This run uses the ASAP7 PDK with modified .lib files. The gates' delay, capacitance and power values were changed, so the results differ from those of the original ASAP7. The other PDK files (.lef, .gds, wire RC) are unchanged.

--- src/rtl/trigger_initiator_if.sv ---
// Control and responder signals of one trigger/active/done initiator.
// master is the initiator's view; slave is the sequencer/responder side.
interface trigger_initiator_if #(
    parameter int CNT_W = 8
);
    logic             start;
    logic [CNT_W-1:0] num_jobs;
    logic             abort;
    logic             active_in;
    logic             done_in;
    logic             trigger;
    logic             busy;
    logic [CNT_W-1:0] jobs_done;
    logic             error;
    logic             finished;

    modport master (
        input  start, num_jobs, abort, active_in, done_in,
        output trigger, busy, jobs_done, error, finished
    );

    modport slave (
        output start, num_jobs, abort, active_in, done_in,
        input  trigger, busy, jobs_done, error, finished
    );
endinterface

--- src/rtl/trigger_initiator.sv ---
// Batch initiator for the trigger/active/done protocol: pulses trigger,
// waits for active then done, inserts a gap, repeats num_jobs times.
module trigger_initiator #(
    parameter int PULSE_WIDTH = 1,
    parameter int GAP_CYCLES  = 2,
    parameter int TIMEOUT     = 15,
    parameter int CNT_W       = 8
) (
    input  logic                clk,
    input  logic                reset,
    trigger_initiator_if.master bus
);
    localparam int SEQ_MAX = (PULSE_WIDTH > GAP_CYCLES) ? PULSE_WIDTH : GAP_CYCLES;
    localparam int SEQ_W   = (SEQ_MAX > 1) ? $clog2(SEQ_MAX) : 1;
    localparam int TMR_W   = $clog2(TIMEOUT);

    typedef enum logic [2:0] {
        IDLE,
        PULSE,
        WAIT_ACTIVE,
        WAIT_DONE,
        GAP
    } state_t;

    state_t           state;
    logic [SEQ_W-1:0] seq_cnt;
    logic [TMR_W-1:0] timer;
    logic [CNT_W-1:0] target;
    logic [CNT_W-1:0] jobs_next;
    logic             timer_last;

    assign jobs_next  = bus.jobs_done + 1'b1;
    assign timer_last = (timer == TMR_W'(TIMEOUT - 1));

    always_ff @(posedge clk) begin
        if (reset) begin
            state         <= IDLE;
            seq_cnt       <= '0;
            timer         <= '0;
            target        <= '0;
            bus.trigger   <= 1'b0;
            bus.busy      <= 1'b0;
            bus.jobs_done <= '0;
            bus.error     <= 1'b0;
            bus.finished  <= 1'b0;
        end else begin
            bus.finished <= 1'b0;
            if (state == IDLE) begin
                if (bus.start) begin
                    bus.jobs_done <= '0;
                    bus.error     <= 1'b0;
                    if (bus.num_jobs != '0) begin
                        target      <= bus.num_jobs;
                        seq_cnt     <= '0;
                        state       <= PULSE;
                        bus.trigger <= 1'b1;
                        bus.busy    <= 1'b1;
                    end else begin
                        bus.finished <= 1'b1;
                    end
                end
            end else if (bus.abort) begin
                // abort beats a same-cycle done or timeout; the job is not counted
                state        <= IDLE;
                bus.trigger  <= 1'b0;
                bus.busy     <= 1'b0;
                bus.finished <= 1'b1;
            end else begin
                case (state)
                    PULSE: begin
                        if (seq_cnt == SEQ_W'(PULSE_WIDTH - 1)) begin
                            state       <= WAIT_ACTIVE;
                            timer       <= '0;
                            bus.trigger <= 1'b0;
                        end else begin
                            seq_cnt <= seq_cnt + 1'b1;
                        end
                    end
                    WAIT_ACTIVE, WAIT_DONE: begin
                        // done is accepted in WAIT_ACTIVE too (responder skipped active)
                        if (bus.done_in) begin
                            bus.jobs_done <= jobs_next;
                            if (jobs_next == target) begin
                                state        <= IDLE;
                                bus.busy     <= 1'b0;
                                bus.finished <= 1'b1;
                            end else begin
                                state   <= GAP;
                                seq_cnt <= '0;
                            end
                        end else if (state == WAIT_ACTIVE && bus.active_in) begin
                            state <= WAIT_DONE;
                            timer <= '0;
                        end else if (timer_last) begin
                            state        <= IDLE;
                            bus.busy     <= 1'b0;
                            bus.error    <= 1'b1;
                            bus.finished <= 1'b1;
                        end else begin
                            timer <= timer + 1'b1;
                        end
                    end
                    GAP: begin
                        if (seq_cnt == SEQ_W'(GAP_CYCLES - 1)) begin
                            state       <= PULSE;
                            seq_cnt     <= '0;
                            bus.trigger <= 1'b1;
                        end else begin
                            seq_cnt <= seq_cnt + 1'b1;
                        end
                    end
                    default: begin
                        state       <= IDLE;
                        bus.trigger <= 1'b0;
                        bus.busy    <= 1'b0;
                    end
                endcase
            end
        end
    end
endmodule

--- src/flat_wrapper.sv ---
// flat-port wrapper written by rule: the top's interface ports become plain ports
module trigger_initiator_flat 
#(
    parameter int PULSE_WIDTH = 1,
    parameter int GAP_CYCLES  = 2,
    parameter int TIMEOUT     = 15,
    parameter int CNT_W       = 8
)
  (clk, reset, bus_start, bus_num_jobs, bus_abort, bus_active_in, bus_done_in, bus_trigger, bus_busy, bus_jobs_done, bus_error, bus_finished);
  trigger_initiator_if #(.CNT_W(CNT_W)) bus_i ();
  input  logic clk;
  input  logic reset;
  input wire logic [$bits(bus_i.start)-1:0] bus_start;
  input wire logic [$bits(bus_i.num_jobs)-1:0] bus_num_jobs;
  input wire logic [$bits(bus_i.abort)-1:0] bus_abort;
  input wire logic [$bits(bus_i.active_in)-1:0] bus_active_in;
  input wire logic [$bits(bus_i.done_in)-1:0] bus_done_in;
  output wire logic [$bits(bus_i.trigger)-1:0] bus_trigger;
  output wire logic [$bits(bus_i.busy)-1:0] bus_busy;
  output wire logic [$bits(bus_i.jobs_done)-1:0] bus_jobs_done;
  output wire logic [$bits(bus_i.error)-1:0] bus_error;
  output wire logic [$bits(bus_i.finished)-1:0] bus_finished;
  assign bus_i.start = bus_start;
  assign bus_i.num_jobs = bus_num_jobs;
  assign bus_i.abort = bus_abort;
  assign bus_i.active_in = bus_active_in;
  assign bus_i.done_in = bus_done_in;
  assign bus_trigger = bus_i.trigger;
  assign bus_busy = bus_i.busy;
  assign bus_jobs_done = bus_i.jobs_done;
  assign bus_error = bus_i.error;
  assign bus_finished = bus_i.finished;
  trigger_initiator #(.PULSE_WIDTH(PULSE_WIDTH), .GAP_CYCLES(GAP_CYCLES), .TIMEOUT(TIMEOUT), .CNT_W(CNT_W)) u_core (.clk(clk), .reset(reset), .bus(bus_i));
endmodule
--- config.mk ---
export PLATFORM = asap7
export DESIGN_NAME = trigger_initiator_flat
export DESIGN_NICKNAME = d
export VERILOG_FILES = /design/src/rtl/trigger_initiator_if.sv /design/src/rtl/trigger_initiator.sv /design/src/flat_wrapper.sv
export SDC_FILE = /design/constraint.sdc
export NUM_CORES = 1
export LEC_CHECK = 0
export ABC_AREA = 1
export BC_NLDM_LIB_FILES = /design/modified/asap7sc7p5t_AO_RVT_FF_nldm_211120.lib /design/modified/asap7sc7p5t_INVBUF_RVT_FF_nldm_220122.lib /design/modified/asap7sc7p5t_OA_RVT_FF_nldm_211120.lib /design/modified/asap7sc7p5t_SIMPLE_RVT_FF_nldm_211120.lib /design/modified/asap7sc7p5t_SEQ_RVT_FF_nldm_220123.lib
export BUFFER_PORTS_ARGS = -buffer_cell BUFx2_ASAP7_75t_R
export CORE_ASPECT_RATIO = 0.8
export CORE_MARGIN = 1.5
export CORE_UTILIZATION = 25
export CORNER = BC
export DETAILED_ROUTE_END_ITERATION = 10
export HOLD_SLACK_MARGIN = 12.0
export PLACE_DENSITY = 0.44
export SYNTH_ARGS = -nofsm -noshare
export SYNTH_HDL_FRONTEND = slang
export SYNTH_SLANG_ARGS = --single-unit
--- constraint.sdc ---
# times in ps, capacitances in fF
create_clock -name clk -period 180 [get_ports clk]
set_input_delay 27 -clock clk [delete_from_list [all_inputs] [get_ports clk]]
set_output_delay 27 -clock clk [all_outputs]
set_load 1 [all_outputs]
--- asap7_excerpts/config.mk ---
# Excerpt of asap7/config.mk
# The design's config.mk overrides what is set with ?=.
export DONT_USE_CELLS          = *x1p*_ASAP7* *xp*_ASAP7*
export DONT_USE_CELLS          += SDF* ICG*
export IO_PLACER_H             ?= M4
export IO_PLACER_V             ?= M5
export MIN_ROUTING_LAYER       ?= M2
export MIN_CLK_ROUTING_LAYER   ?= M4
export MAX_ROUTING_LAYER       ?= M7
--- asap7_excerpts/tech.lef ---
# Excerpt of asap7/lef/asap7_tech_1x_201209.lef
LAYER M1
  TYPE ROUTING ;
  DIRECTION VERTICAL ;
  PITCH 0.036 ;
  WIDTH 0.018 ;
END M1
LAYER M2
  TYPE ROUTING ;
  DIRECTION HORIZONTAL ;
  WIDTH 0.018 ;
  PITCH 0.045 0.036 ;
END M2
LAYER M3
  TYPE ROUTING ;
  DIRECTION VERTICAL ;
  PITCH 0.036 ;
  WIDTH 0.018 ;
END M3
LAYER M4
  TYPE ROUTING ;
  DIRECTION HORIZONTAL ;
  PITCH 0.048 ;
  WIDTH 0.024 ;
END M4
LAYER M5
  TYPE ROUTING ;
  DIRECTION VERTICAL ;
  PITCH 0.048 ;
  WIDTH 0.024 ;
END M5
LAYER M6
  TYPE ROUTING ;
  DIRECTION HORIZONTAL ;
  PITCH 0.064 ;
  WIDTH 0.032 ;
END M6
LAYER M7
  TYPE ROUTING ;
  DIRECTION VERTICAL ;
  PITCH 0.064 ;
  WIDTH 0.032 ;
  TYPE ROUTING ;
  DIRECTION VERTICAL ;
END M7
# Excerpt of asap7/lef/asap7sc7p5t_28_R_1x_220121a.lef
SITE asap7sc7p5t
  CLASS CORE ;
  SIZE 0.054 BY 0.270 ;
END asap7sc7p5t
--- asap7_excerpts/setRC.tcl ---
# Excerpt of asap7/setRC.tcl
# Resistance in kohm and capacitance in fF, per um of wire. Final timing uses extracted values instead.
set_layer_rc -layer M2 -resistance 4.62311E-02 -capacitance 1.84542E-01
set_layer_rc -layer M3 -resistance 3.63251E-02 -capacitance 1.53955E-01
set_layer_rc -layer M4 -resistance 2.03083E-02 -capacitance 1.89434E-01
set_layer_rc -layer M5 -resistance 1.93005E-02 -capacitance 1.71593E-01
set_layer_rc -layer M6 -resistance 1.18619E-02 -capacitance 1.76146E-01
set_layer_rc -layer M7 -resistance 1.25311E-02 -capacitance 1.47030E-01
set_wire_rc -signal -resistance 3.23151E-02 -capacitance 1.73323E-01
set_wire_rc -clock -resistance 5.13971E-02 -capacitance 1.44549E-01
--- asap7_excerpts/modified/cells.lib ---
/* Modified .lib (not the original ASAP7 values) */
/* Excerpt of the modified library that the flow read. Cells: for some kinds of gate, the type with
   the most total area after synthesis of run 1. Some cells of the worst setup path after synthesis
   of run 1 are included. Some of that path's arcs have their delay table, with only the index
   points near the path's slews and loads. Where several tables fit an arc's edges, the slowest sets
   its delay; tables that set no delay on this path are left out. Further tables are examples, with
   their first few index points only. Units and nominal conditions, the same in each file, are given
   once. Everything else is left out. */
/* /design/modified/asap7sc7p5t_AO_RVT_FF_nldm_211120.lib (modified) */
library (asap7sc7p5t_AO_RVT_FF_nldm_211120) {
  delay_model : table_lookup;
  capacitive_load_unit (1,ff);
  leakage_power_unit : "1pW";
  time_unit : "1ps";
  voltage_unit : "1V";
  nom_voltage : 0.77;
  lu_table_template (delay_template_7x7_x1) {
    variable_1 : input_net_transition;
    variable_2 : total_output_net_capacitance;
  }
  cell (AOI21x1_ASAP7_75t_R) {
    area : 0.11664;
    leakage_power () {
      value : 130.076;
    }
    pin (Y) {
      direction : output;
      function : "(!A1 * !B) + (!A2 * !B)";
      max_capacitance : 23.04;
      timing () {
        related_pin : "A2";
        timing_sense : negative_unate;
        timing_type : combinational;
        cell_rise (delay_template_7x7_x1) {
          index_1 ("5, 10");
          index_2 ("0.36, 0.72");
          values ( \
            "7.08237, 8.10627", \
            "8.30914, 9.38974" \
          );
        }
      }
    }
    pin (A1) {
      direction : input;
      capacitance : 1.28938;
    }
    pin (A2) {
      direction : input;
      capacitance : 1.13336;
    }
    pin (B) {
      direction : input;
      capacitance : 1.29128;
    }
  }
}
/* /design/modified/asap7sc7p5t_INVBUF_RVT_FF_nldm_220122.lib (modified) */
library (asap7sc7p5t_INVBUF_RVT_FF_nldm_211120) {
  lu_table_template (delay_template_7x7_x1) {
    variable_1 : input_net_transition;
    variable_2 : total_output_net_capacitance;
  }
  cell (BUFx12f_ASAP7_75t_R) {
    area : 0.26244;
    leakage_power () {
      value : 772.353;
    }
    pin (Y) {
      direction : output;
      function : "A";
      max_capacitance : 368.64;
      timing () {
        related_pin : "A";
        timing_sense : positive_unate;
        timing_type : combinational;
        cell_rise (delay_template_7x7_x1) {
          index_1 ("5, 10");
          index_2 ("5.76, 11.52, 23.04");
          values ( \
            "14.2411, 16.491, 20.381", \
            "16.081, 18.3259, 22.2126" \
          );
        }
      }
    }
    pin (A) {
      direction : input;
      capacitance : 3.07007;
    }
  }
  cell (INVx1_ASAP7_75t_R) {
    area : 0.04374;
    leakage_power () {
      value : 68.8202;
    }
    pin (Y) {
      direction : output;
      function : "!A";
      max_capacitance : 46.08;
      timing () {
        related_pin : "A";
        timing_sense : negative_unate;
        timing_type : combinational;
        cell_rise (delay_template_7x7_x1) {
          index_1 ("5, 10, 20");
          index_2 ("0.72, 1.44, 2.88");
          values ( \
            "4.27289, 5.8976, 9.07904", \
            "5.48885, 7.2811, 10.4482", \
            "7.20966, 9.59032, 13.3417" \
          );
        }
      }
    }
    pin (A) {
      direction : input;
      capacitance : 0.642693;
    }
  }
}
/* /design/modified/asap7sc7p5t_OA_RVT_FF_nldm_211120.lib (modified) */
library (asap7sc7p5t_OA_RVT_FF_nldm_211120) {
  lu_table_template (delay_template_7x7_x1) {
    variable_1 : input_net_transition;
    variable_2 : total_output_net_capacitance;
  }
  cell (OA211x2_ASAP7_75t_R) {
    area : 0.11664;
    leakage_power () {
      value : 266.984;
    }
    pin (Y) {
      direction : output;
      function : "(A1 * B * C) + (A2 * B * C)";
      max_capacitance : 92.16;
    }
    pin (A1) {
      direction : input;
      capacitance : 0.524931;
    }
    pin (A2) {
      direction : input;
      capacitance : 0.553306;
    }
    pin (B) {
      direction : input;
      capacitance : 0.423906;
    }
    pin (C) {
      direction : input;
      capacitance : 0.433843;
    }
  }
  cell (OA21x2_ASAP7_75t_R) {
    area : 0.10206;
    pin (Y) {
      direction : output;
      function : "(A1 * B) + (A2 * B)";
      max_capacitance : 92.16;
      timing () {
        related_pin : "A1";
        timing_sense : positive_unate;
        timing_type : combinational;
        cell_rise (delay_template_7x7_x1) {
          index_1 ("5, 10, 20");
          index_2 ("1.44, 2.88, 5.76");
          values ( \
            "19.5673, 22.7333, 28.1563", \
            "21.3957, 24.5624, 29.9812", \
            "24.9012, 28.0353, 33.443" \
          );
        }
      }
    }
    pin (A1) {
      direction : input;
      capacitance : 0.599806;
    }
    pin (A2) {
      direction : input;
      capacitance : 0.629035;
    }
    pin (B) {
      direction : input;
      capacitance : 0.617231;
    }
  }
}
/* /design/modified/asap7sc7p5t_SIMPLE_RVT_FF_nldm_211120.lib (modified) */
library (asap7sc7p5t_SIMPLE_RVT_FF_nldm_250407) {
  lu_table_template (delay_template_7x7) {
    variable_1 : input_net_transition;
    variable_2 : total_output_net_capacitance;
  }
  power_lut_template (power_template_7x7) {
    variable_1 : input_transition_time;
    variable_2 : total_output_net_capacitance;
  }
  cell (AND2x2_ASAP7_75t_R) {
    area : 0.08748;
    cell_leakage_power : 222.076;
    leakage_power () {
      value : 222.076;
    }
    pin (Y) {
      direction : output;
      function : "(A * B)";
      max_capacitance : 92.16;
      timing () {
        related_pin : "A";
        timing_sense : positive_unate;
        timing_type : combinational;
        cell_rise (delay_template_7x7) {
          index_1 ("5, 10");
          index_2 ("1.44, 2.88");
          values ( \
            "11.1414, 13.0492", \
            "11.8851, 13.791" \
          );
        }
      }
    }
    pin (A) {
      direction : input;
      capacitance : 0.531595;
    }
    pin (B) {
      direction : input;
      capacitance : 0.54239;
    }
  }
  cell (NAND2x1_ASAP7_75t_R) {
    area : 0.08748;
    cell_leakage_power : 131.441;
    leakage_power () {
      value : 131.441;
    }
    pin (Y) {
      direction : output;
      function : "(!A) + (!B)";
      max_capacitance : 46.08;
      timing () {
        related_pin : "A";
        timing_sense : negative_unate;
        timing_type : combinational;
        cell_rise (delay_template_7x7) {
          index_1 ("20, 40, 80");
          index_2 ("0.72, 1.44");
          values ( \
            "10.4502, 12.4873", \
            "14.0186, 16.6367", \
            "19.233, 22.6671" \
          );
        }
      }
      internal_power () {
        related_pin : "B";
        rise_power (power_template_7x7) {
          index_1 ("5, 10, 20");
          index_2 ("0.72, 1.44, 2.88");
          values ( \
            "0.435107, 0.475712, 0.512865", \
            "0.396843, 0.432072, 0.473049", \
            "0.383316, 0.404391, 0.432666" \
          );
        }
      }
    }
    pin (A) {
      direction : input;
      capacitance : 1.38109;
    }
    pin (B) {
      direction : input;
      capacitance : 1.3831;
    }
  }
  cell (NOR2x1_ASAP7_75t_R) {
    area : 0.08748;
    cell_leakage_power : 112.847;
    leakage_power () {
      value : 112.847;
    }
    pin (Y) {
      direction : output;
      function : "(!A * !B)";
      max_capacitance : 46.08;
    }
    pin (A) {
      direction : input;
      capacitance : 1.1657;
    }
    pin (B) {
      direction : input;
      capacitance : 1.18148;
    }
  }
  cell (NOR2x2_ASAP7_75t_R) {
    area : 0.1458;
    pin (Y) {
      direction : output;
      function : "(!A * !B)";
      max_capacitance : 92.16;
      timing () {
        related_pin : "A";
        timing_sense : negative_unate;
        timing_type : combinational;
        cell_fall (delay_template_7x7) {
          index_1 ("20, 40, 80");
          index_2 ("1.44, 2.88, 5.76, 11.52");
          values ( \
            "11.2514, 13.671, 17.7323, 24.9328", \
            "14.4664, 17.6489, 22.9186, 31.4901", \
            "18.8334, 22.9443, 29.8785, 41.1192" \
          );
        }
      }
    }
    pin (A) {
      direction : input;
      capacitance : 2.25589;
    }
    pin (B) {
      direction : input;
      capacitance : 2.38244;
    }
  }
  cell (OR3x1_ASAP7_75t_R) {
    area : 0.08748;
    pin (Y) {
      direction : output;
      function : "(A) + (B) + (C)";
      max_capacitance : 46.08;
      timing () {
        related_pin : "A";
        timing_sense : positive_unate;
        timing_type : combinational;
        cell_fall (delay_template_7x7) {
          index_1 ("5, 10, 20");
          index_2 ("0.72, 1.44, 2.88");
          values ( \
            "12.2394, 13.9832, 16.8753", \
            "13.0768, 14.8141, 17.7106", \
            "15.0137, 16.7496, 19.6462" \
          );
        }
      }
    }
    pin (A) {
      direction : input;
      capacitance : 0.915173;
    }
    pin (B) {
      direction : input;
      capacitance : 0.858462;
    }
    pin (C) {
      direction : input;
      capacitance : 0.904775;
    }
  }
  cell (OR4x1_ASAP7_75t_R) {
    area : 0.10206;
    cell_leakage_power : 142.043;
    leakage_power () {
      value : 142.043;
    }
    pin (Y) {
      direction : output;
      function : "(A) + (B) + (C) + (D)";
      max_capacitance : 46.08;
    }
    pin (A) {
      direction : input;
      capacitance : 0.919702;
    }
    pin (B) {
      direction : input;
      capacitance : 0.859103;
    }
    pin (C) {
      direction : input;
      capacitance : 0.857268;
    }
    pin (D) {
      direction : input;
      capacitance : 0.88262;
    }
  }
  cell (XNOR2x2_ASAP7_75t_R) {
    area : 0.16038;
    pin (Y) {
      direction : output;
      function : "(A * B) + (!A * !B)";
      max_capacitance : 92.16;
      timing () {
        related_pin : "B";
        timing_sense : negative_unate;
        timing_type : combinational;
        when : "!A";
        cell_fall (delay_template_7x7) {
          index_1 ("5, 10");
          index_2 ("1.44, 2.88");
          values ( \
            "16.9464, 18.7367", \
            "17.7745, 19.5613" \
          );
        }
      }
    }
    pin (A) {
      direction : input;
      capacitance : 1.2554;
    }
    pin (B) {
      direction : input;
      capacitance : 1.17663;
    }
  }
  cell (XOR2x2_ASAP7_75t_R) {
    area : 0.16038;
    cell_leakage_power : 250.775;
    leakage_power () {
      value : 250.775;
    }
    pin (Y) {
      direction : output;
      function : "(A * !B) + (!A * B)";
      max_capacitance : 92.16;
      internal_power () {
        related_pin : "B";
        rise_power (power_template_7x7) {
          index_1 ("5, 10");
          index_2 ("1.44, 2.88");
          values ( \
            "1.41772, 1.43252", \
            "1.40429, 1.42209" \
          );
        }
      }
    }
    pin (A) {
      direction : input;
      capacitance : 1.15516;
    }
    pin (B) {
      direction : input;
      capacitance : 1.25482;
    }
  }
}
/* /design/modified/asap7sc7p5t_SEQ_RVT_FF_nldm_220123.lib (modified) */
library (asap7sc7p5t_SEQ_RVT_FF_nldm_220123) {
  lu_table_template (delay_template_7x7) {
    variable_1 : input_net_transition;
    variable_2 : total_output_net_capacitance;
  }
  power_lut_template (passive_power_template_7x1) {
    variable_1 : input_transition_time;
  }
  cell (DFFHQNx1_ASAP7_75t_R) {
    area : 0.2916;
    leakage_power () {
      value : 235.089;
    }
    pin (QN) {
      direction : output;
      function : "IQN";
      max_capacitance : 46.08;
      timing () {
        related_pin : "CLK";
        timing_sense : non_unate;
        timing_type : rising_edge;
        cell_rise (delay_template_7x7) {
          index_1 ("5, 10");
          index_2 ("5.76, 11.52");
          values ( \
            "41.8361, 54.7623", \
            "43.0995, 56.0364" \
          );
        }
      }
    }
    pin (CLK) {
      direction : input;
      capacitance : 0.631632;
      internal_power () {
        when : "(!D * !QN)";
        fall_power (passive_power_template_7x1) {
          index_1 ("5, 10");
          values ( \
            "0.890524, 0.883336" \
          );
        }
      }
    }
    pin (D) {
      direction : input;
      capacitance : 0.751833;
    }
    ff (IQN,IQNN) {
      clocked_on : "CLK";
      next_state : "!D";
    }
  }
}
Results with the modified .lib:
The excerpt's cells in the synthesized netlist of run 1
{"cell_type": "DFFHQNx1", "n": 28, "area_um2": 8.165}
{"cell_type": "NAND2x1", "n": 21, "area_um2": 1.837}
{"cell_type": "XOR2x2", "n": 10, "area_um2": 1.604}
{"cell_type": "INVx1", "n": 35, "area_um2": 1.531}
{"cell_type": "AND2x2", "n": 16, "area_um2": 1.400}
{"cell_type": "AOI21x1", "n": 10, "area_um2": 1.166}
{"cell_type": "OA211x2", "n": 9, "area_um2": 1.050}
{"cell_type": "NOR2x1", "n": 8, "area_um2": 0.700}
{"cell_type": "OA21x2", "n": 6, "area_um2": 0.612}
{"cell_type": "BUFx12f", "n": 2, "area_um2": 0.525}
{"cell_type": "XNOR2x2", "n": 3, "area_um2": 0.481}
{"cell_type": "OR4x1", "n": 3, "area_um2": 0.306}
{"cell_type": "NOR2x2", "n": 1, "area_um2": 0.146}
{"cell_type": "OR3x1", "n": 1, "area_um2": 0.087}
{"cell_type": "other types (17)", "n": 48, "area_um2": 5.088}
{"cell_type": "total", "n": 201, "area_um2": 24.699}

Slew, load and delay along the worst setup path after synthesis of run 1
OpenSTA, ideal clock, no wires.
{"block": "synth_launch", "path_kind": "reg2reg", "launch_clock_arrival_ps": 0.0}
{"cell_type": "DFFHQNx1", "pins": "CLK -> QN", "edge_in_out": "rise -> rise", "input_slew_ps": 0.0, "load_cap_fF": 7.34, "cell_delay_ps": 44.1}
{"cell_type": "NOR2x2", "pins": "A -> Y", "edge_in_out": "rise -> fall", "input_slew_ps": 41.2, "load_cap_fF": 3.72, "cell_delay_ps": 19.4}
{"cell_type": "NAND2x1", "pins": "A -> Y", "edge_in_out": "fall -> rise", "input_slew_ps": 21.9, "load_cap_fF": 1.07, "cell_delay_ps": 11.8}
{"cell_type": "XOR2x2", "pins": "A -> Y", "edge_in_out": "rise -> rise", "input_slew_ps": 12.7, "load_cap_fF": 1.71, "cell_delay_ps": 18.1}
{"cell_type": "XNOR2x2", "pins": "B -> Y", "edge_in_out": "rise -> fall", "input_slew_ps": 6.9, "load_cap_fF": 0.91, "cell_delay_ps": 16.6}
{"cell_type": "OR3x1", "pins": "A -> Y", "edge_in_out": "fall -> fall", "input_slew_ps": 5.0, "load_cap_fF": 0.90, "cell_delay_ps": 12.7}
{"cell_type": "OR3x2", "pins": "C -> Y", "edge_in_out": "fall -> fall", "input_slew_ps": 6.4, "load_cap_fF": 2.88, "cell_delay_ps": 18.8}
{"cell_type": "AOI21x1", "pins": "A2 -> Y", "edge_in_out": "fall -> rise", "input_slew_ps": 9.5, "load_cap_fF": 0.59, "cell_delay_ps": 8.9}
{"cell_type": "OA21x2", "pins": "A1 -> Y", "edge_in_out": "rise -> rise", "input_slew_ps": 14.3, "load_cap_fF": 0.75, "cell_delay_ps": 21.4}
{"block": "synth_path_end", "arrival_time_ps": 171.7, "t_required_ps": 167.6, "setup_slack_ps": -4.1}

Results with the modified .lib:
==> results of run 1 <==
-- layout by cell type, fill, tap and decap left out --
cell / n
BUFx2_ASAP7_75t_R: 36
INVx1_ASAP7_75t_R: 35
DFFHQNx1_ASAP7_75t_R: 25
NAND2x1_ASAP7_75t_R: 21
AND2x2_ASAP7_75t_R: 16
AND3x1_ASAP7_75t_R: 15
BUFx3_ASAP7_75t_R: 12
AOI21x1_ASAP7_75t_R: 10
XOR2x2_ASAP7_75t_R: 10
OA211x2_ASAP7_75t_R: 9
NOR2x1_ASAP7_75t_R: 8
AO32x1_ASAP7_75t_R: 8
OA21x2_ASAP7_75t_R: 6
OAI21x1_ASAP7_75t_R: 5
INVx2_ASAP7_75t_R: 3
OR4x1_ASAP7_75t_R: 3
AO21x1_ASAP7_75t_R: 3
XOR2x1_ASAP7_75t_R: 3
XNOR2x2_ASAP7_75t_R: 3
BUFx4_ASAP7_75t_R: 3
DFFHQNx2_ASAP7_75t_R: 3
AND3x4_ASAP7_75t_R: 2
INVx4_ASAP7_75t_R: 1
AND2x4_ASAP7_75t_R: 1
NOR2x2_ASAP7_75t_R: 1
INVx3_ASAP7_75t_R: 1
AO21x2_ASAP7_75t_R: 1
AO22x1_ASAP7_75t_R: 1
OR3x1_ASAP7_75t_R: 1
OR3x2_ASAP7_75t_R: 1
AND4x1_ASAP7_75t_R: 1
NAND3x1_ASAP7_75t_R: 1
BUFx6f_ASAP7_75t_R: 1
-- power by group through the flow --
stage          sequential (uW)  clock, uW  combinational (uW)
2_1_floorplan              337          0                 155
3_3_place_gp               339          0                 180
3_5_place_dp               339          0                 180
4_1_cts                    328        154                 188
5_1_grt                    329        159                 195
6_report                   328        150                 186
-- repair_timing --
action / in CTS / in global routing
endpoints found under the hold margin: 13 / 0
setup buffers: 0 / 0
gates cloned: 0 / 0
hold buffers: 11 / 0
endpoints found under the setup margin: 1 / 4
resized for setup: 1 / 2
pin swaps: 2 / 2
-- area by class of cell --
cell class / instances / area [um2]
multi-input cells: 130 / 14.2
fillers: 467 / 65.4
well taps: 64 / 1.87
inverters: 39 / 1.81
flip-flops and latches: 28 / 8.21
repair buffers: 49 / 3.82
clock buffers: 3 / 0.306
clock inverters: 1 / 0.0583
-- flip-flops by register name (all words and copies together), names as in the netlist --
name	cells
u_core.bus.error	1
u_core.bus.trigger	1
u_core.timer	4
u_core.bus.jobs_done	8
u_core.bus.busy	1
u_core.target	8
u_core.state	3
u_core.seq_cnt	1
u_core.bus.finished	1
-- stage by stage --
step | instances | worst slack [ps] | setup TNS (ps) | power, uW | hold slack, ps
after floorplan | 201 | 2.88 | 0 | 492 | 38.0
after global placement | 299 | 1.58 | 0 | 519 | 39.8
after detailed placement | 299 | 0.262 | 0 | 519 | 39.5
after CTS | 314 | 0.249 | 0 | 669 | 15.3
after global routing | 314 | -5.84 | -5.84 | 683 | 16.6
final | 314 | -0.636 | -0.636 | 663 | 16.0
-- how the worst min path moves through the flow --
| stage | cells after the start | from | end | slack (ps) |
|---|---|---|---|---|
| 2_1_floorplan | 2 | u_core.timer[0]$_SDFFE_PP0P_ | u_core.timer[0]$_SDFFE_PP0P_ | 38 |
| 3_3_place_gp | 3 | u_core.bus.busy$_SDFFE_PP0P_ | u_core.bus.busy$_SDFFE_PP0P_ | 40 |
| 3_5_place_dp | 2 | u_core.timer[0]$_SDFFE_PP0P_ | u_core.timer[0]$_SDFFE_PP0P_ | 40 |
| 4_1_cts | 4 | bus_active_in | u_core.state[0]$_SDFFE_PP0P_ | 15 |
| 5_1_grt | 4 | bus_active_in | u_core.state[0]$_SDFFE_PP0P_ | 17 |
| 6_report | 4 | bus_active_in | u_core.state[0]$_SDFFE_PP0P_ | 16 |
-- logic make-up after synthesis --
logic type,share of synthesized area [%]
AND/OR/NAND/NOR,26.7
flip-flops,33.1
AO/OA/AOI/OAI,19.6
buffers and inverters,10.0
XOR/XNOR,10.6
-- metal layers --
metal	GRT usage [%]	vias to the layer above	wire length, um
M1	-	749	-
M2	10.7	928	270
M3	6.69	55	208
M4	1.26	15	25
M5	1.04	0	16
M6	0	0	0
M7	0	-	0
-- worst max-delay path: stages (launching register included) --
cell	delay (ps)
DFFHQNx2_ASAP7_75t_R	48
INVx4_ASAP7_75t_R	7
AND3x4_ASAP7_75t_R	15
XOR2x2_ASAP7_75t_R	18
XNOR2x2_ASAP7_75t_R	17
OR3x1_ASAP7_75t_R	14
OR3x2_ASAP7_75t_R	19
AOI21x1_ASAP7_75t_R	11
OAI21x1_ASAP7_75t_R	11
AOI21x1_ASAP7_75t_R	11
==> results.md, run 1 <==
Status:
- The flow ran to the end, but the final reports show violations.
- The checks that failed: negative setup slack.

Drt:
- The routed layout has 1747 vias.
- After the first detailed-routing iteration, the DRC count stood at 13.
- In the routed layout, each cell is associated on average with a via count of 5.56.
- For this block, the routed nets add up to 521 um of wire.
- The number of nets with antenna violations after detailed routing is 0.
- For this run, design rule violations remaining after detail routing come to 0.
- Dividing the detail-routed wire length by the instance count gives 1.66 um.
- The number of iterations in the first detailed-routing pass is 3.

Worst hold path:
- The type of the worst min-delay path is in -> reg.

CTS:
- The TritonCTS buffer count is 3.
- The root cell of the clock tree is BUFx4_ASAP7_75t_R.
- The clock net in this run drives a total of 28 sinks.
- CTS built an H-tree with a depth of 1.
- The clock tree from TritonCTS is built.
- The worst-skew pair later-pin latency is 53 ps.
- No sink is reached through more buffers than the 2 on the longest clock path.
- The post-CTS clock slew at the launch and capture registers of the worst setup and hold paths is 29 ps.

Die:
- In this run the count of I/O pins placed on the die edge is 26.
- The floorplan die height is 11.9 um.
- The width of the die is 14.1 um.
- The area of the core is 95.6 um2.
- The starting utilization of the core area is 25.8%.
- The number of placement rows is 32.
- The die covers 168 um2.

Synthesis:
- The share of the Yosys chip area taken by registers is 33.1%.
- In this run the cell area of the synthesized design comes to 24.7 um2.
- Dividing the synthesized area by the synthesized cell count gives 0.123 um2.
- Among all cell types in the netlist, the one instantiated most often is INVx1_ASAP7_75t_R.
- Ranked by instance count, the synthesized netlist is headed by INVx1_ASAP7_75t_R, DFFHQNx1_ASAP7_75t_R, NAND2x1_ASAP7_75t_R, AND2x2_ASAP7_75t_R, AND3x1_ASAP7_75t_R.
- Yosys attributes the largest share of cell area to DFFHQNx1_ASAP7_75t_R, NAND2x1_ASAP7_75t_R, XOR2x2_ASAP7_75t_R, INVx1_ASAP7_75t_R, AND2x2_ASAP7_75t_R.
- The warning count from the yosys run is 1.
- The cell count after synthesis is 201.
- The largest total area in the synthesized netlist belongs to DFFHQNx1_ASAP7_75t_R.
- The fraction of synthesized cell area taken by the top area cell type is 33.1%.
- The total of flip-flops plus latches after synthesis is 28.
- The main flop type after synthesis is DFFHQNx1_ASAP7_75t_R.
- After synthesis, the netlist uses 31 different library cells.
- Synthesis produced a netlist with a net count of 215.
- Counting flops with an async set or reset pin after synthesis yields a share of 0%.

Setup path:
- The critical path starts at u_core.bus.jobs_done[0]$_SDFFE_PP0P_.
- The most critical setup path has its endpoint at u_core.seq_cnt$_SDFFE_PP0P_.
- Data on the critical path is required at its endpoint by 223 ps.
- The worst setup path is launched from a flop.
- The endpoint of the worst-slack reg-to-reg timing path is u_core.seq_cnt$_SDFFE_PP0P_.
- The startpoint of the lowest-slack register-to-register path is u_core.bus.jobs_done[0]$_SDFFE_PP0P_.
- The arrival time at the worst endpoint is 224 ps.
- Counting cells, the worst reg-to-reg path comes to 9.
- The critical setup path kind is reg -> reg.
- Along the worst path, the maximum fanout reaches 4.
- STA classifies the critical path endpoint as a flop.
- In this run the register-to-register setup slack is -0.6 ps.

Place:
- The total of buffers placed on input and output ports is 25.
- The congestion estimate from routability-driven global placement came to 0.559.
- After legalization and detailed placement, the total HPWL measured 426 um.
- In this run the cell area measured after placement is 28.9 um2.

STA:
- The count of endpoints failing hold in the final timing report is 0.
- The headroom to the max-slew limit is 80.4%.
- Setup repair after global routing could not meet its margin everywhere.
- The actual slew at the worst max-slew pin is 62.7 ps.
- The fraction of the cycle the final worst path needs is 100%.
- The final critical delay including setup and external delays is 181 ps.
- Static timing analysis puts the maximum clock frequency at 5540 MHz.
- The largest clock skew in the final design is 3.45 ps.
- After layout, the worst setup slack is -0.636 ps.
- The setup violation total in the final timing report is 1.
- The final-report max-slew violation count is 0.

GRT:
- The total overflow left after global routing is 0.
- The largest net degree at the start of global routing is 16.
- The global routing usage summed across all routing layers is 4.02%.
- The wire length of the first global-routing pass is 863 um.
- The number of global-route vias before repair is 1716.

Power and ir drop:
- In this run, the combinational gates consume 28.1% of the power.
- The reported net switching power is 183 uW.
- VDD sags by at most 7050 uV.
- The sequential share of power is 49.4%.
- In this run switching power makes up 27.6% of total power.
- The areal power density over the cells is 21900 mW/mm2.
- The internal power consumption is 480 uW.
- Per report_power, the clock group accounts for 22.5% of the total.
- The leakage component of the power is 0.0355 uW.

Layout:
- The number of nets in the layout is 265.
- In the final layout, the share of cells above drive strength 1 is 44.0%.
- With fillers left out, the area of the finished cells amounts to 30.2 um2.
- The area growth from synthesis to layout is 22.4%.
- 0 antenna diodes ended up in the layout.
- The share of the core filled with cells in the final layout is 31.6%.

Run:
- The tool flagged a number of max-cap violations equal to 0.
(Power assumes the default switching activity.)
==> run 2: changes to the inputs <==
--- a/config.mk
+++ b/config.mk
@@ -15,6 +15,7 @@
 export DETAILED_ROUTE_END_ITERATION = 10
 export HOLD_SLACK_MARGIN = 12.0
 export PLACE_DENSITY = 0.44
+export REMOVE_ABC_BUFFERS = 1
 export SYNTH_ARGS = -nofsm -noshare
 export SYNTH_HDL_FRONTEND = slang
 export SYNTH_SLANG_ARGS = --single-unit
Results with the modified .lib:
==> run 2 against run 1 <==
Net effect: the run now ends clean; worst hold slack improved by 1.5 ps; combinational power about the same; final area is the same; fmax grew 0.45%; sequential power barely moved; clock skew increased by 0.59 ps; global-route usage decreased by 0.24 points; clock power rose by 3%; routed wire length shrank 1.7%; critical path depth stayed put; highest routed layer unchanged.
==> results.md, run 2 (synthesis results as in run 1) <==
Power and ir drop:
- VDD sags by at most 5850 uV.
- The leakage component of the power is 0.0356 uW.
- The areal power density over the cells is 22200 mW/mm2.

STA:
- Setup repair after global routing could not meet its margin everywhere.
- The headroom to the max-slew limit is 75.8%.
- The setup violation total in the final timing report is 0.
- The actual slew at the worst max-slew pin is 77.5 ps.
- The least setup slack across all paths after layout is 0.168 ps.
- The count of endpoints failing hold in the final timing report is 0.
- The final-report max-slew violation count is 0.
- The achievable frequency is 5560 MHz.
- For the final database, setup skew stands at 4.03 ps.
- Summed over all failing endpoints, the final setup total negative slack is 0 ps.
- Dividing the final minimum period by the clock period gives 99.9%.
- After layout, the minimum clock period comes to 180 ps.

CTS:
- CTS built an H-tree with a depth of 1.
- The TritonCTS buffer count is 3.
- The clock drives 28 sinks.
- The root cell of the clock tree is BUFx4_ASAP7_75t_R.
- TritonCTS built the clock tree.
- After clock tree synthesis, the clock-pin slew on the worst setup and hold paths is 31 ps.
- The clock passes through at most 2 buffers.
- For the worst-skew pair, the clock arrives at the later sink with an insertion delay of 54 ps.

Worst hold path:
- The cell count of the worst hold path is 3.
- The type of the worst min-delay path is in -> reg.

Die:
- The area of the core is 95.6 um2.
- The floorplan die height is 11.9 um.
- The top-level port count is 26.
- The number of placement rows is 32.
- The floorplan step defined a die boundary enclosing 168 um2.
- In this run the horizontal extent of the chip is 14.1 um.
- The starting utilization of the core area is 25.8%.

Place:
- The final weighted congestion in routability-driven placement is 0.542.
- The HPWL after detailed placement is 413 um.
- In this run, placement finished with an instance count of 299.
- In this run the tool buffered the top-level ports with 25 buffer cells.
- Before CTS, the worst setup slack after placement is -6.89 ps.

GRT:
- The global routing usage summed across all routing layers is 3.78%.
- Entering global routing, the biggest net connects 20 pins.
- The first global-routing pass estimated 803 um of wire.
- The total congestion overflow after global routing is 0.
- The number of global-route vias before repair is 1622.

Layout:
- Relative to the synthesized area, the layout overhead comes to 22.4%.
- The finished layout holds 314 standard cells, fillers aside.
- The leading cell type in the layout, fill and taps excluded is BUFx2_ASAP7_75t_R.
- In the final design database the tool counted 265 nets.
- The largest registers in the layout are u_core.bus.jobs_done x8, u_core.target x8, u_core.timer x4.
- Cells with a size suffix above 1 make up 44.4% of the layout.
- Measured on the finished design, the core utilization comes to 31.6%.
- Leaving out fill and tap cells, the most frequent cells in the layout are BUFx2_ASAP7_75t_R, INVx1_ASAP7_75t_R, DFFHQNx1_ASAP7_75t_R, NAND2x1_ASAP7_75t_R, AND2x2_ASAP7_75t_R.
- 0 antenna diodes ended up in the layout.

Setup path:
- The critical setup path kind is reg -> reg.
- The endpoint of the worst-slack reg-to-reg timing path is u_core.seq_cnt$_SDFFE_PP0P_.
- Along the worst path, the maximum fanout reaches 4.
- The data required time of the worst path is 227 ps.
- The worst-case reg-to-reg path depth is 9.
- The slowest stage of the critical path belongs to the cell DFFHQNx2_ASAP7_75t_R.
- Traced cell by cell, the critical path runs through INVx4 > AND3x2 > XOR2x2 > XNOR2x2 > OR3x1 > OR3x2 > AOI21x1 > OAI21x1 > AOI21x1.
- The critical path capture point type is a flop.
- Following the worst setup path forward leads to its endpoint at u_core.seq_cnt$_SDFFE_PP0P_.
- On the worst path, the slowest cell contributes a delay of 48 ps.
- The startpoint of the lowest-slack register-to-register path is u_core.bus.jobs_done[0]$_SDFFE_PP0P_.
- The beginning of the critical path is u_core.bus.jobs_done[0]$_SDFFE_PP0P_.
- The most frequent cell on the critical path is AOI21x1_ASAP7_75t_R.
- Data on the critical path arrives at its endpoint at 226 ps.
- The kind of launch point of the worst setup path is a flop.
- The worst reg-to-reg setup slack is 0.2 ps.

Drt:
- Using the TritonRoute via totals, the vias-per-cell ratio works out to 5.69.
- The count of nets left with antenna violations once routing finished came out at 0.
- The DRC violation count after routing is 0.
- The count of vias placed by the detailed router is 1787.
- After detailed routing, the average wire length per cell comes to 1.63 um.
- Before antenna repair, the detailed router went through 3 iterations.
- The number of design-rule violations left by the first detailed-router iteration is 48.
- The total wire length is 512 um.

Status:
- The run finished with clean final reports.

Run:
- Max-cap violations in this run came to 0.
## run 2: metrics by stage
stage | hold slack, ps | power, uW | cell area (um2)
after global routing | 15.3 | 694 | 30.2
final | 17.5 | 672 | 30.2
after global placement | 40.0 | 522 | 29.0
after floorplan | 23.9 | 472 | 24.0
after CTS | 16.1 | 679 | 30.2
after detailed placement | 39.4 | 522 | 29.0
## run 2: layout make-up
class | instances | area, um2
Inverter | 39 | 1.81
Sequential cell | 28 | 8.22
Timing Repair Buffer | 49 | 3.88
Clock inverter | 1 | 0.0875
Tap cell | 64 | 1.87
Fill cell | 475 | 65.4
Multi-Input combinational cell | 130 | 14.1
Clock buffer | 3 | 0.306
## run 2: worst max-delay path, delay by kind of cell, from the launching register on
kind            cells  cell delay, ps
simple gates        3              51
buf+inv             1               6
xor+xnor            2              35
flops               1              48
compound gates      3              32
## run 2: how the worst min path moves through the flow
| stage | start | end |
|---|---|---|
| after detailed placement | u_core.timer[0]$_SDFFE_PP0P_ | u_core.timer[0]$_SDFFE_PP0P_ |
| after floorplan | reset | u_core.bus.busy$_SDFFE_PP0P_ |
| after global placement | u_core.timer[0]$_SDFFE_PP0P_ | u_core.timer[0]$_SDFFE_PP0P_ |
| after global routing | bus_num_jobs[6] | u_core.target[6]$_SDFFE_PP0P_ |
| final | bus_num_jobs[6] | u_core.target[6]$_SDFFE_PP0P_ |
| after CTS | bus_num_jobs[6] | u_core.target[6]$_SDFFE_PP0P_ |
## run 2: report_power, final
| group | leakage [uW] | switching [uW] | internal [uW] |
|---|---|---|---|
| clock network | 0.000476 | 88.9 | 65.8 |
| logic | 0.0278 | 81.3 | 108 |
| registers | 0.00740 | 15.5 | 313 |
## run 2: layer usage
metal,global-route usage [%],up-vias,routed length (um)
M1,-,748,-
M2,10.1,943,260
M3,6.21,84,198
M4,1.42,12,39
M5,0.771,0,13
M6,0,0,0
M7,0,-,0
## run 2: what timing repair did
action                                 4_1_cts  5_1_grt
gates resized for setup                      2        2
gates cloned                                 0        0
setup buffers                                0        0
setup endpoints to repair                    3        6
endpoints found under the hold margin       13        0
hold buffers                                11        0
pin swaps                                    3        2
==> run 3: changes to the inputs <==
--- a/config.mk
+++ b/config.mk
@@ -13,9 +13,7 @@
 export CORE_UTILIZATION = 25
 export CORNER = BC
 export DETAILED_ROUTE_END_ITERATION = 10
-export HOLD_SLACK_MARGIN = 12.0
 export PLACE_DENSITY = 0.44
-export REMOVE_ABC_BUFFERS = 1
 export SYNTH_ARGS = -nofsm -noshare
 export SYNTH_HDL_FRONTEND = slang
 export SYNTH_SLANG_ARGS = --single-unit
Results with the modified .lib:
==> run 3 against run 2 <==
Net effect: the flow now finishes with violations (negative setup slack); clock skew down 0.59 ps; core utilization down 0.84 points; final cell count down 3.5%; register-to-register slack about the same; flip-flop and latch count unchanged; via count down 4.9%; sequential power about the same; global-route usage up 0.18 points; worst hold slack worse by 14 ps; power down 2.4%; sequential share of layout area up 0.69 points; combinational power down 5%; critical path type unchanged.
==> results.md, run 3 (synthesis results as in run 1) <==
Status:
- The flow ran to the end, but the final reports show violations.
- The checks that failed: negative setup slack.

Layout:
- In the final layout, the share of cells above drive strength 1 is 41.4%.
- The library cell used most frequently in the layout, excluding fill and tap cells, is INVx1_ASAP7_75t_R.
- Fill cells in the final layout number 467.
- The synthesis-to-layout area growth is 19.1%.
- The largest registers in the layout are u_core.bus.jobs_done x8, u_core.target x8, u_core.timer x4.
- In the layout the commonest cells are INVx1_ASAP7_75t_R, BUFx2_ASAP7_75t_R, DFFHQNx1_ASAP7_75t_R, NAND2x1_ASAP7_75t_R, AND2x2_ASAP7_75t_R.
- The count of cells in the finished layout, fillers not included, comes to 303.
- The number of diodes is 0.
- The footprint of the multi-input gates is 14.2 um2.
- Across the whole layout, storage elements account for 8.21 um2.
- The number of nets in the layout is 254.

Place:
- Once detailed placement completed, the half-perimeter wirelength came to 426 um.
- The total of buffers placed on input and output ports is 25.
- The worst slack after detailed placement is 0.262 ps.
- The congestion estimate from routability-driven global placement came to 0.559.
- Once placement completed, the tool counted placed cells totaling 299.

CTS:
- The number of clock buffers added by TritonCTS is 3.
- CTS built an H-tree with a depth of 1.
- TritonCTS built the clock tree.
- The number of buffers added for setup after CTS is 0.
- The post-CTS clock slew at the launch and capture registers of the worst setup and hold paths is 30 ps.
- The worst-skew pair later-pin latency is 53 ps.
- The root buffer cell chosen for the clock tree is BUFx4_ASAP7_75t_R.
- The number of sinks handled by clock tree synthesis is 28.
- The post-cts hold buffer count is 0.
- The clock passes through at most 2 buffers.

Drt:
- The number of nets with antenna violations after detailed routing is 0.
- Summed over all layers, the routed wires come to 514 um.
- For this block, the via count after detailed routing is 1699.
- After detailed routing, the average wire length per cell comes to 1.70 um.
- For this run, design rule violations remaining after detail routing come to 0.
- The number of iterations in the first detailed-routing pass is 3.
- In this run, the number of DRC markers left after iteration 0 of detailed routing was 17.
- The number of vias per cell is 5.61.

Setup path:
- The biggest cell delay along the critical path is 48 ps.
- The most frequent cell on the critical path is AOI21x1_ASAP7_75t_R.
- The critical path capture point type is a flop.
- STA puts the critical path data arrival time at 224 ps.
- The number of logic stages on the critical path including buffering is 9.
- Along the worst path, the maximum fanout reaches 4.
- The number of buffers and inverters on the critical path is 1.
- The kind of launch point of the worst setup path is a flop.
- STA puts the critical path data required time at 224 ps.
- The number of cells on the worst reg-to-reg path is 9.
- The critical path is of the reg -> reg type.
- Broken down by cell family, the worst path's largest delay share belongs to simple AND/OR/NAND/NOR gates.
- The cell with the largest stage delay on the worst path is DFFHQNx2_ASAP7_75t_R.
- Traced cell by cell, the critical path runs through INVx4 > AND3x4 > XOR2x2 > XNOR2x2 > OR3x1 > OR3x2 > AOI21x1 > OAI21x1 > AOI21x1.

STA:
- The least setup slack across all paths after layout is -0.610 ps.
- For this run, the top clock speed supported by timing is 5540 MHz.
- In this run the tightest slew margin relative to its limit is 80.2%.
- The actual slew at the worst max-slew pin is 63.3 ps.
- Setup repair after global routing could not meet its margin everywhere.
- The largest clock skew in the final design is 3.44 ps.
- The final-report max-slew violation count was 0.
- The final critical delay including setup and external delays is 181 ps.
- The fraction of the cycle the final worst path needs is 100%.
- The count of endpoints failing hold in the final timing report was 0.
- Setup violations remaining at the end of the flow were counted as 1.

GRT:
- The global routing usage summed across all routing layers is 3.96%.
- For this run, global-route usage on M4 was measured as 1.28%.
- The number of global-route vias before repair came to 1669.
- The global-route track usage on M2 is 10.7%.
- The first global-routing pass estimated 846 um of wire.
- M2 is the most crowded layer.
- Global routing consumed, on the M3 layer, 6.41% of the routing resources.
- Entering global routing, the biggest net connects 16 pins.
- The total overflow left after global routing is 0.

Worst hold path:
- Counting instances, the worst hold path has a depth of 2.
- The min-delay analysis places its worst path in the category in -> reg.

Die:
- The area of the core is 95.6 um2.
- Row generation in the floorplan step produced 32 rows.
- The die is 11.9 um tall.
- Measured along the x axis, the die boundary spans 14.1 um.
- The top-level port count is 26.
- For this configuration, the core starts out at a cell density of 25.8%.
- The die area is 168 um2.

Power and ir drop:
- The areal power density over the cells is 22300 mW/mm2.
- IR analysis of the VDD net gives a maximum drop of 7040 uV.
- For this design the static power due to leakage is 0.0348 uW.

Run:
- Across the run, the number of max-cap violations was 0.
==> run 3: final cells by class <==
class | instances | share of cell area (%)
Clock buffer | 3 | 1.04
Clock inverter | 1 | 0.198
Inverter | 39 | 6.14
Multi-Input combinational cell | 130 | 48.1
Sequential cell | 28 | 27.9
Tap cell | 64 | 6.34
Timing Repair Buffer | 38 | 10.3
==> run 3: final timing paths <==
| path | slack [ps] | startpoint | to |
|---|---|---|---|
| max reg2reg | -0.6 | u_core.bus.jobs_done[0]$_SDFFE_PP0P_ | u_core.seq_cnt$_SDFFE_PP0P_ |
| min reg2reg | 41 | u_core.timer[0]$_SDFFE_PP0P_ | u_core.timer[0]$_SDFFE_PP0P_ |
| min | 3 | bus_num_jobs[1] | u_core.target[1]$_SDFFE_PP0P_ |
| max | -0.6 | u_core.bus.jobs_done[0]$_SDFFE_PP0P_ | u_core.seq_cnt$_SDFFE_PP0P_ |
==> run 3: through the flow <==
stage | utilization, % | hold slack, ps | setup TNS, ps | total power, uW | area (um2)
2_1_floorplan | - | 38.0 | 0 | 492 | 24.7
3_3_place_gp | 30.2 | 39.8 | 0 | 519 | 28.9
3_5_place_dp | 30.2 | 39.5 | 0 | 519 | 28.9
4_1_cts | 30.7 | 2.71 | 0 | 662 | 29.4
5_1_grt | 30.8 | 2.38 | -5.84 | 676 | 29.4
6_report | 30.8 | 3.32 | -0.610 | 656 | 29.4
==> run 3: power breakdown <==
| part | switching, uW | internal, uW | total (uW) |
|---|---|---|---|
| sequential | 15.4 | 312 | 328 |
| combinational | 79.5 | 99.4 | 179 |
| clock | 86.9 | 62.7 | 150 |
==> run 3: per-layer routing <==
| metal | share of wire, % | wire length (um) | vias to the layer above |
|---|---|---|---|
| M7 | 0 | 0 | - |
| M6 | 0 | 0 | 0 |
| M5 | 3.1 | 16 | 0 |
| M4 | 5.1 | 26 | 15 |
| M3 | 39 | 201 | 51 |
| M2 | 52 | 269 | 906 |
| M1 | - | - | 727 |
==> run 3: timing repair <==
| action | CTS | global route |
|---|---|---|
| resized for setup | 1 | 2 |
| endpoints found under the setup margin | 1 | 4 |
| pin swaps | 2 | 2 |
==> run 3: worst reg2reg max path: stages (launching register included) <==
cell and delay, ps:
DFFHQNx2_ASAP7_75t_R 48, INVx4_ASAP7_75t_R 8, AND3x4_ASAP7_75t_R 15, XOR2x2_ASAP7_75t_R 18, XNOR2x2_ASAP7_75t_R 17, OR3x1_ASAP7_75t_R 14, OR3x2_ASAP7_75t_R 19, AOI21x1_ASAP7_75t_R 11
OAI21x1_ASAP7_75t_R 11, AOI21x1_ASAP7_75t_R 11
